$ cat src/rtl/mips_trace_buffer.sv
// Instruction trace buffer for a MIPS core: captures {jump, pc, instr} into a
// circular store once armed, with wrap/drop full policy and halt-on-match.
module mips_trace_buffer #(
  parameter int ADDR_W    = 32,
  parameter int DATA_W    = 32,
  parameter int TEST_W    = 16,
  parameter int DEPTH     = 16,
  parameter int WRAP      = 1,
  parameter int JUMP_ONLY = 0
) (
  input  logic                         clk,
  input  logic                         areset,
  input  logic                         arm,
  input  logic                         clr,
  input  logic                         valid_in,
  input  logic [ADDR_W-1:0]            pc_in,
  input  logic [DATA_W-1:0]            instr_in,
  input  logic                         jump_in,
  input  logic [TEST_W-1:0]            test_value_in,
  input  logic                         halt_en,
  input  logic [TEST_W-1:0]            halt_value,
  input  logic                         rd_en,
  output logic [ADDR_W+DATA_W:0]       rd_data,
  output logic                         rd_valid,
  output logic [$clog2(DEPTH+1)-1:0]   count,
  output logic                         full,
  output logic                         empty,
  output logic                         overflow,
  output logic [1:0]                   state
);

  localparam int EW = 1 + ADDR_W + DATA_W;
  localparam int PW = $clog2(DEPTH);
  localparam int CW = $clog2(DEPTH + 1);

  localparam logic [1:0] S_IDLE    = 2'd0;
  localparam logic [1:0] S_CAPTURE = 2'd1;
  localparam logic [1:0] S_HALTED  = 2'd2;

  logic [EW-1:0] mem [DEPTH];
  logic [PW-1:0] wptr, rptr;
  logic          wr_req, match, pop, do_write, lost;

  assign full  = (count == CW'(DEPTH));
  assign empty = (count == '0);

  // A full-buffer write is only lost when no pop frees a slot in the same cycle.
  always_comb begin
    wr_req   = !clr && (state == S_CAPTURE) && valid_in && ((JUMP_ONLY == 0) || jump_in);
    match    = !clr && (state == S_CAPTURE) && halt_en && valid_in &&
               (test_value_in == halt_value);
    pop      = !clr && rd_en && !empty;
    lost     = wr_req && full && !pop;
    do_write = wr_req && (!lost || (WRAP != 0));
  end

  always_ff @(posedge clk) begin
    if (do_write) mem[wptr] <= {jump_in, pc_in, instr_in};
  end

  always_ff @(posedge clk or negedge areset) begin
    if (!areset) begin
      state    <= S_IDLE;
      wptr     <= '0;
      rptr     <= '0;
      count    <= '0;
      overflow <= 1'b0;
      rd_valid <= 1'b0;
      rd_data  <= '0;
    end else if (clr) begin
      state    <= S_IDLE;
      wptr     <= '0;
      rptr     <= '0;
      count    <= '0;
      overflow <= 1'b0;
      rd_valid <= 1'b0;
    end else begin
      rd_valid <= pop;
      if (pop) rd_data <= mem[rptr];
      if (do_write) wptr <= wptr + PW'(1);
      // Overwriting the oldest entry drags the read pointer along with it.
      if (pop || (lost && (WRAP != 0))) rptr <= rptr + PW'(1);
      if (do_write && !pop && !full) count <= count + CW'(1);
      else if (pop && !do_write)     count <= count - CW'(1);
      if (lost) overflow <= 1'b1;
      case (state)
        S_IDLE:    if (arm) state <= S_CAPTURE;
        S_CAPTURE: if (match || (lost && (WRAP == 0))) state <= S_HALTED;
        S_HALTED:  state <= S_HALTED;
        default:   state <= S_IDLE;
      endcase
    end
  end

endmodule

$ cat config.mk
export PLATFORM = asap7
export DESIGN_NAME = mips_trace_buffer
export DESIGN_NICKNAME = d
export VERILOG_FILES = /design/src/rtl/mips_trace_buffer.sv
export SDC_FILE = /design/constraint.sdc
export NUM_CORES = 1
export LEC_CHECK = 0
export ABC_AREA = 1
export BUFFER_PORTS_ARGS = -buffer_cell BUFx4_ASAP7_75t_R
export CORE_ASPECT_RATIO = 0.9
export CORE_MARGIN = 1.5
export CORE_UTILIZATION = 67
export CORNER = BC
export CTS_BUF_LIST = BUFx8_ASAP7_75t_R BUFx16f_ASAP7_75t_R
export DETAILED_ROUTE_END_ITERATION = 6
export GPL_TIMING_DRIVEN = 0
export HOLD_SLACK_MARGIN = 6.0
export PLACE_DENSITY = 0.84
export SETUP_SLACK_MARGIN = 50.0
export SKIP_CTS_REPAIR_TIMING = 1
export SLEW_MARGIN = 40
export SYNTH_ARGS = -nofsm -noshare
export SYNTH_HDL_FRONTEND = slang
export SYNTH_SLANG_ARGS = --single-unit
$ cat constraint.sdc
# times in ps, capacitances in fF
create_clock -name clk -period 660 [get_ports clk]
set_clock_uncertainty 15 [all_clocks]
set_input_delay 99 -clock clk [delete_from_list [all_inputs] [get_ports clk]]
set_output_delay 99 -clock clk [all_outputs]
set_load 1 [all_outputs]
==> results.cfg, run 1 <==
[cts]
cts_tree = done
cts.clk_slew.worst_paths_ps = 25
cts_buffer_depth = 3
cts_buffers = 54
clk_latency_ps = 89
h-tree-depth = 2
clock_sinks = 1122
ctsRootBufferMaster = BUFx8

[yosys]
yosys-top-cells-area = DFFHQNx1 41%, OA21x2 15%, NAND2x1 11%, AO21x1 8.9%, DFFASRHQNx1 4.2%
synth_seq_cells = 1122
syn_avg_cell_area_um2 = 0.1323
yosys_warnings = 1
synth.most_common_cell = OA21x2
synth_cell_types = 42
synth_commonest_cells = 1121 x OA21x2, 1040 x DFFHQNx1, 929 x NAND2x1, 758 x AO21x1, 457 x INVx1
synth.cell_area_um2 = 741.2
synth_cells = 5603
synth_top_cell_by_area = DFFHQNx1
async_reset_ff_share_pct = 7.308
synth_top_area_share_pct = 40.91
yosysSeqAreaShare_pct = 45.11
synth_ff_type = DFFHQNx1

[final_layout]
design_area_um2 = 795.5
nNetsFinal = 6026
diodes = 0
multi_input_area_um2 = 344.9
layout-drive-gt1-share_pct = 33.13
seqCellArea_um2 = 334.3
nFillCells = 5737
synthToLayoutAreaGrowth_pct = 7.317

[sta]
min_period_ps = 340.4
finalSetupTns_ps = 0
final.period_utilization_pct = 51.58
setup_viol = 0
relSlewSlack_pct = 57.80
max_clock_freq_ghz = 2.937
final_max_slew_viol_count = 0
rsz0062_at_grt = false
worst_slew_pin_slew_ps = 135.0
hold_viol_final = 0

[setup_path]
worstSetupEndpointType = primary output
critical_path_required_ps = 546
start_kind = flip-flop
critPathKind = reg2out
reg2reg_to = rd_data[61]$_DFFE_PN0P_
cp_max_fo = 5
reg2regPathDepth = 8
crit_arrival_ps = 226
cp-endpoint = full
r2r_setup_slack_ps = 349
timing.rr.start = rptr[1]$_DFFE_PN0P_
setup.worst_path.start = count[3]$_DFFE_PN0P_

[grt]
m3_usage_pct = 39.41
gr-max-usage-layer = M2
overflow = 0
grt_use_m4_pct = 9.733
grt_pass1_vias = 47210
grt_pass1_wl_mm = 31.47
use_m2_pct = 44.01
grt_use_total_pct = 20.29
grt_max_degree = 30

[floorplan]
io_pins = 180
row_count = 116
die_w_um = 38.06
die_height_um = 34.55
start_util_pct = 67.53
core_mm2 = 0.001098
die_area_mm2 = 0.001315

[run_status]
status = completed

[routing]
wl_per_cell_um = 3.690
drt_iter0_markers = 1459
drc = 0
vias = 56370
wl_mm = 23.10
ant_nets = 0
drt_pass1_iterations = 6
viasPerCell = 9.008

[place]
placed_area_um2 = 772.1
io_buffers = 178
gp_congestion = 0.6631
place_hpwl_mm = 15.95

[power]
powerDensity_mw_per_mm2 = 9441
irDropWorstVdd_v = 0.004412
power.static_leakage_uw = 0.5573

[min_path]
hp-class = in2reg

[job]
cap_viol_max_count = 0
[sequential cells by signal (all words and copies together) (netlist names)]
register	flops
mem	1040
rd_data	65
count	5
rptr	4
wptr	4
state	2
overflow	1
rd_valid	1
[power by group]
| part | leakage [µW] | switching (µW) | internal, µW |
|---|---|---|---|
| registers | 0.150 | 127 | 2830 |
| clock network | 0.0222 | 944 | 907 |
| logic | 0.385 | 1460 | 1250 |
| total | 0.557 | 2530 | 4980 |
[cells in the final DEF (no fill, tap or decap), types with 43 or more instances in the layout]
master	n
OA21x2	1121
INVx1	464
TIEHIx1	82
BUFx2	332
AOI22x1	43
AOI21x1	159
DFFASRHQNx1	82
NAND2x1	929
NOR2x1	274
AO21x1	758
BUFx3	91
DFFHQNx1	1040
BUFx16f	59
AO221x1	129
BUFx4	179
[stage by stage]
stage | utilization, % | hold slack (ps) | setup slack (ps) | total power (µW) | cells
2_1_floorplan | - | 23.08 | 369.5 | 5006 | 5684
3_3_place_gp | 70.28 | 24.41 | 298.9 | 5661 | 6153
3_5_place_dp | 70.34 | 24.29 | 299.0 | 5675 | 6155
4_1_cts | 72.46 | 0.1670 | 315.4 | 7418 | 6256
5_1_grt | 72.47 | 10.66 | 311.1 | 7588 | 6258
6_report | 72.47 | 14.85 | 319.6 | 7510 | 6258
[worst max-delay path, stage by stage, from the launching register on]
cell and delay [ps]:
DFFASRHQNx1 52, NAND2x1 22, NOR2x1 16, AND2x2 26, BUFx4 24
[metal layers]
metal | routed length, µm | share of wire, %
M2 | 6700 | 29
M3 | 10440 | 45
M4 | 4543 | 20
M5 | 1128 | 4.9
M6 | 239 | 1.0
M7 | 39 | 0.17
[cells by family (layout without fill, tap and decap cells)]
kind of cell           count (synthesis)  after routing  share of synthesized area (%)
XOR/XNOR                              15             15                         0.3265
other                                  1             82                       0.005901
buffers and inverters                949           1232                          8.358
AND/OR/NAND/NOR                     1250           1250                          15.04
flip-flops                          1122           1122                          45.11
AO/OA/AOI/OAI                       2266           2266                          31.16
[worst min-delay path by stage]
stage | depth (start not counted) | start | end
detailed placement | 1 | rd_data[37]$_DFFE_PN0P_ | rd_data[37]$_DFFE_PN0P_
global placement | 1 | overflow$_DFFE_PN0P_ | overflow$_DFFE_PN0P_
CTS | 2 | clr | overflow$_DFFE_PN0P_
floorplan | 1 | overflow$_DFFE_PN0P_ | overflow$_DFFE_PN0P_
global route | 2 | areset | state[0]$_DFFE_PN0P_
finish | 2 | pc_in[3] | mem[12][35]$_DFFE_PP_
[final cells by class]
cell class / instances / area share, %
tap: 291 / 1.067
timing repair buffer: 182 / 2.383
sequential: 1122 / 42.03
tie: 82 / 0.4509
clock inverter: 31 / 0.3391
buffer: 488 / 5.237
inverter: 461 / 2.551
clock buffer: 70 / 2.584
multi-input combinational: 3531 / 43.36
Note: power is estimated with default switching activity, not from simulation.
==> inputs of run 2 (changes only) <==
--- a/config.mk
+++ b/config.mk
@@ -5,17 +5,17 @@
 export SDC_FILE = /design/constraint.sdc
 export NUM_CORES = 1
 export LEC_CHECK = 0
-export ABC_AREA = 1
+export ABC_AREA = 0
 export BUFFER_PORTS_ARGS = -buffer_cell BUFx4_ASAP7_75t_R
 export CORE_ASPECT_RATIO = 0.9
 export CORE_MARGIN = 1.5
-export CORE_UTILIZATION = 67
+export CORE_UTILIZATION = 56
 export CORNER = BC
 export CTS_BUF_LIST = BUFx8_ASAP7_75t_R BUFx16f_ASAP7_75t_R
 export DETAILED_ROUTE_END_ITERATION = 6
 export GPL_TIMING_DRIVEN = 0
 export HOLD_SLACK_MARGIN = 6.0
-export PLACE_DENSITY = 0.84
+export PLACE_DENSITY = 0.75
 export SETUP_SLACK_MARGIN = 50.0
 export SKIP_CTS_REPAIR_TIMING = 1
 export SLEW_MARGIN = 40
==> constraint.sdc (replaced) <==
# times in ps, capacitances in fF
create_clock -name clk -period 285 [get_ports clk]
set_clock_uncertainty 15 [all_clocks]
set_input_delay 42.75 -clock clk [delete_from_list [all_inputs] [get_ports clk]]
set_output_delay 42.75 -clock clk [all_outputs]
set_load 1 [all_outputs]
==> run 2 against run 1 <==
  * Combinational power up 150%
  * Synthesized cell count increased by 7.9%
  * Non-clock buffer count is 452 higher
  * Clock-buffer cell count fell by 5
  * Sequential share of layout area fell by 3.4 points
  * Clock power rose by 120%
  * Worst hold slack worse by 7.1 ps
  * Global-route usage fell by 5.8 points
  * Synthesized area increased by 2.4%
  * Cell count rose by 14%
==> results.cfg, run 2 <==
[final_layout]
design_area_um2 = 864.7
nNetsFinal = 6856
nFillCells = 6965
largest_reg_flops = 1040
most-common-layout-cells = 1040 x DFFHQNx1, 901 x NAND2x1, 658 x AO21x1
seqCellArea_um2 = 334.3
synthToLayoutAreaGrowth_pct = 13.98
top_regs = mem x1040, rd_data x65, count x5
instances_no_fill = 7117
layout-drive-gt1-share_pct = 34.02
final_common_cell = DFFHQNx1
regMostFlops = mem
diodes = 0
multi_input_area_um2 = 355.6

[setup_path]
timing.rr.start = state[1]$_DFFE_PN0P_
worstSetupEndpointType = flip-flop
setup.worst_path.start = state[1]$_DFFE_PN0P_
critPathKind = reg2reg
critical_path_required_ps = 346
crit_arrival_ps = 331
cp_max_fo = 10
start_kind = flip-flop

[yosys]
synth_top_cell_by_area = DFFHQNx1
synth.cell_area_um2 = 758.7
yosys_warnings = 1
synth_cell_types = 34
syn_avg_cell_area_um2 = 0.1255
yosysSeqAreaShare_pct = 44.07
synth_comb_area_leader = simple AND/OR/NAND/NOR gates
synth_seq_cells = 1122
synth_ff_type = DFFHQNx1
synthAdderAreaFrac_pct = 0
synth_cells = 6043
synth_top_area_share_pct = 39.97
async_reset_ff_share_pct = 7.308
synth_commonest_cells = 1040 x DFFHQNx1, 914 x NAND2x1, 658 x AO21x1, 608 x INVx1, 528 x NOR2x1
yosys-top-cells-area = DFFHQNx1 40%, NAND2x1 11%, OA211x2 8.1%, AO21x1 7.6%, OA21x2 6.2%
synth_compound_gate_area_share_pct = 22.18
synthSimpleGateAreaFrac_pct = 24.20
synth.most_common_cell = DFFHQNx1
synth_xor_area_share_pct = 0.3382

[grt]
grt_pass1_wl_mm = 28.67
grt_use_m4_pct = 3.578
grt_max_degree = 40
grt_use_total_pct = 14.52
gr-max-usage-layer = M2
m3_usage_pct = 29.41
grt_pass1_vias = 47610
overflow = 0
use_m2_pct = 35.28

[floorplan]
die_height_um = 37.92
die_w_um = 41.80
start_util_pct = 56.62
die_area_mm2 = 0.001585
io_pins = 180
core_mm2 = 0.001340
row_count = 128

[cts]
cts_buffers = 55
h-tree-depth = 2
ctsRootBufferMaster = BUFx8
cts.clk_slew.worst_paths_ps = 16
cts_buffer_depth = 3
cts_tree = done
clk_latency_ps = 86
clock_sinks = 1122

[sta]
rsz0062_at_grt = true
max_clock_freq_ghz = 3.703
relSlewSlack_pct = 56.49
min_period_ps = 270.0
worst_slew_pin_slew_ps = 139.2
final_max_slew_viol_count = 0
setup_viol = 0
hold_viol_final = 0
final.period_utilization_pct = 94.75

[routing]
ant_nets = 0
drc = 0
drt_iter0_markers = 1403
wl_per_cell_um = 2.949
vias = 57440
drt_pass1_iterations = 5
viasPerCell = 8.071
wl_mm = 20.99

[place]
io_buffers = 178
place_hpwl_mm = 14.60
gp_congestion = 0.6096
dp_cells = 6625
placed_area_um2 = 793.7

[min_path]
hp-class = in2reg
min_from = pc_in[8]

[power]
irDropWorstVdd_v = 0.009668
powerDensity_mw_per_mm2 = 20320
power.static_leakage_uw = 0.6356

[job]
cap_viol_max_count = 0

[run_status]
status = completed
[run 2: routing by layer]
metal / share of wire, % / wire (µm)
M4: 13 / 2707
M5: 2.1 / 444
M6: 0.0048 / 1
M7: 0 / 0
M2: 37 / 7680
M3: 48 / 10150
[run 2: logic make-up (layout without fill, tap and decap cells)]
family / count (synthesis) / after routing
buf+inv: 1161 / 1833
simple gates: 2080 / 2080
flops: 1122 / 1122
compound gates: 1663 / 1663
other cells: 1 / 82
xor+xnor: 16 / 16
[run 2: stage by stage]
step | power (µW) | utilization, % | setup WS, ps | setup TNS (ps) | hold WS, ps
6_report | 17570 | 64.53 | 14.96 | 0 | 7.787
3_5_place_dp | 12520 | 59.23 | -22.82 | -437.5 | 29.31
2_1_floorplan | 11240 | - | 46.85 | 0 | 10.85
3_3_place_gp | 12480 | 59.18 | -23.74 | -427.1 | 29.19
4_1_cts | 16370 | 60.82 | -31.24 | -1154 | -63.88
5_1_grt | 17870 | 64.53 | 11.75 | 0 | 5.705
[run 2: layout make-up]
cell class / instances / share of cell area [%]
repair buffers: 571 / 6.082
clock buffers: 65 / 2.192
inverters: 610 / 3.096
plain buffers: 551 / 7.070
tie cells: 82 / 0.4148
well taps: 321 / 1.082
multi-input cells: 3759 / 41.12
flip-flops and latches: 1122 / 38.67
clock inverters: 36 / 0.2782
[run 2: critical path, stage by stage (launching register included)]
cell and delay, ps:
DFFASRHQNx1 50, INVx2 10, OR4x2 39, OR5x1 37, BUFx2 20, BUFx6f 19, BUFx2 34, OA21x2 23
[run 2: path summary, 6_finish.rpt]
path / endpoint / slack, ps / cells after the start
min reg2reg: mem[15][11]$_DFFE_PP_ / 30 / 2
max in group asynchronous: rd_data[40]$_DFFE_PN0P_ / 145 / 8
min: mem[11][40]$_DFFE_PP_ / 8 / 5
min in group asynchronous: rd_data[11]$_DFFE_PN0P_ / 22 / 7
max: mem[2][40]$_DFFE_PP_ / 15 / 7
max reg2reg: mem[2][40]$_DFFE_PP_ / 15 / 7
[run 2: power breakdown]
part           switching [µW]  internal [µW]
Clock                    2120           1930
Sequential                291           6560
Combinational            3160           3510
==> inputs of run 3 (changes only) <==
--- a/config.mk
+++ b/config.mk
@@ -15,7 +15,7 @@
 export DETAILED_ROUTE_END_ITERATION = 6
 export GPL_TIMING_DRIVEN = 0
 export HOLD_SLACK_MARGIN = 6.0
-export PLACE_DENSITY = 0.75
+export PLACE_DENSITY = 0.76
 export SETUP_SLACK_MARGIN = 50.0
 export SKIP_CTS_REPAIR_TIMING = 1
 export SLEW_MARGIN = 40
==> run 3 against run 2 <==
  * The run now ends with setup timing unresolved
  * Non-clock buffer count decreased by 6
  * Via count increased by 0.33%
  * Sequential share of layout area decreased by 0.090 points
  * Cell area increased by 0.23%
  * Critical path type unchanged
==> results.cfg, run 3 (same netlist as run 2, synthesis figures left out) <==
[floorplan]
die_w_um = 41.80
start_util_pct = 56.62
die_height_um = 37.92
io_pins = 180
row_count = 128
core_mm2 = 0.001340
die_area_mm2 = 0.001585

[final_layout]
most-common-layout-cells = 1040 x DFFHQNx1, 885 x NAND2x1, 658 x AO21x1
diodes = 0
nFillCells = 6744
nNetsFinal = 6851
regMostFlops = mem
synthToLayoutAreaGrowth_pct = 14.24
top_regs = mem x1040, rd_data x65, count x5
layout-drive-gt1-share_pct = 34.25
instances_no_fill = 7116
final_common_cell = DFFHQNx1
seqCellArea_um2 = 334.3
largest_reg_flops = 1040
multi_input_area_um2 = 356.4

[setup_path]
cp_max_fo = 10
start_kind = flip-flop
worstSetupEndpointType = flip-flop
critical_path_required_ps = 350
critPathKind = reg2reg
crit_arrival_ps = 350

[cts]
cts_tree = done
ctsRootBufferMaster = BUFx8
clk_latency_ps = 89
clock_sinks = 1122
cts_buffers = 56
cts.clk_slew.worst_paths_ps = 17
cts_buffer_depth = 3
h-tree-depth = 2

[run_status]
failed_checks = setup timing
status = complete, but fails checks

[routing]
ant_nets = 0
wl_per_cell_um = 2.924
drt_iter0_markers = 1429
drt_pass1_iterations = 4
wl_mm = 20.81
drc = 0
vias = 57630
viasPerCell = 8.099

[job]
cap_viol_max_count = 0

[sta]
final.period_utilization_pct = 100.2
rsz0062_at_grt = true
relSlewSlack_pct = 61.46
min_period_ps = 285.7
setup_viol = 3
setup_slack_ps = -0.6543
hold_viol_final = 0
final_max_slew_viol_count = 0
max_clock_freq_ghz = 3.501
worst_slew_pin_slew_ps = 123.3
finalSetupTns_ps = -1.264

[grt]
grt_use_total_pct = 14.51
overflow = 0
grt_pass1_wl_mm = 28.66
grt_pass1_vias = 47740
grt_max_degree = 39

[min_path]
hp-class = in2reg

[power]
irDropWorstVdd_v = 0.008151
power.static_leakage_uw = 0.6382
p_total_uw = 18090
powerDensity_mw_per_mm2 = 20870

[place]
gp_congestion = 0.6088
place_hpwl_mm = 14.59
io_buffers = 178
dp_cells = 6625
## run 3: cell types whose count changed in the layout (fill, tap and decap cells not counted), sizes merged
| cell | before | now |
|---|---|---|
| INV | 645 | 644 |
| BUF | 1187 | 1186 |
| CKINVDC | 1 | 2 |
## run 3: layout make-up
class                   count  share of cell area, %
clock buffers              70                  2.372
clock inverters            36                 0.3600
tie cells                  82                 0.4138
plain buffers             551                  6.922
well taps                 321                  1.080
inverters                 610                  3.088
repair buffers            565                  6.073
flip-flops and latches   1122                  38.58
multi-input cells        3759                  41.12
## run 3: per-layer routing
metal  vias to the layer above  global-route usage [%]  routed length, µm
M2                       31460                   35.17               7439
M7                           -                       0                  0
M1                       21210                       -                  -
M3                        4562                   29.66               9967
M5                           9                   2.310                532
M6                           0                  0.1550                  9
M4                         388                   3.334               2858
## run 3: per-stage QoR
| step | hold slack [ps] | util (%) | worst slack [ps] | area, µm² |
|---|---|---|---|---|
| 6_report | 7.851 | 64.68 | -0.6543 | 866.7 |
| 5_1_grt | 6.377 | 64.68 | 3.661 | 866.7 |
| 4_1_cts | -61.68 | 61.00 | -27.49 | 817.3 |
| 3_5_place_dp | 29.21 | 59.23 | -21.93 | 793.7 |
| 3_3_place_gp | 29.19 | 59.18 | -22.21 | 793.0 |
| 2_1_floorplan | 10.85 | - | 46.85 | 765.5 |
## run 3: worst paths after layout
| path | start | endpoint | slack [ps] | cells after the start |
|---|---|---|---|---|
| max | state[1]$_DFFE_PN0P_ | mem[14][34]$_DFFE_PP_ | -0.7 | 7 |
| min | halt_value[2] | state[1]$_DFFE_PN0P_ | 8 | 5 |
| max reg2reg | state[1]$_DFFE_PN0P_ | mem[14][34]$_DFFE_PP_ | -0.7 | 7 |
| min reg2reg | mem[15][62]$_DFFE_PP_ | mem[15][62]$_DFFE_PP_ | 30 | 2 |
| max in group asynchronous | areset | rd_data[43]$_DFFE_PN0P_ | 159 | 7 |
| min in group asynchronous | areset | rd_data[6]$_DFFE_PN0P_ | 9 | 6 |
## run 3: where the power goes
part / switching [µW] / leakage [µW] / total, µW / internal (µW)
logic: 3210 / 0.467 / 6920 / 3710
registers: 291 / 0.149 / 6850 / 6560
clock network: 2200 / 0.0225 / 4320 / 2120
total: 5700 / 0.638 / 18100 / 12400
## run 3: worst max-delay path: stages, from the launching register on
cell and delay [ps]:
DFFASRHQNx1 49, INVx2 10, OR4x2 39, OR5x1 34, BUFx2 20, BUFx6f 20
BUFx2 38, OA21x2 23
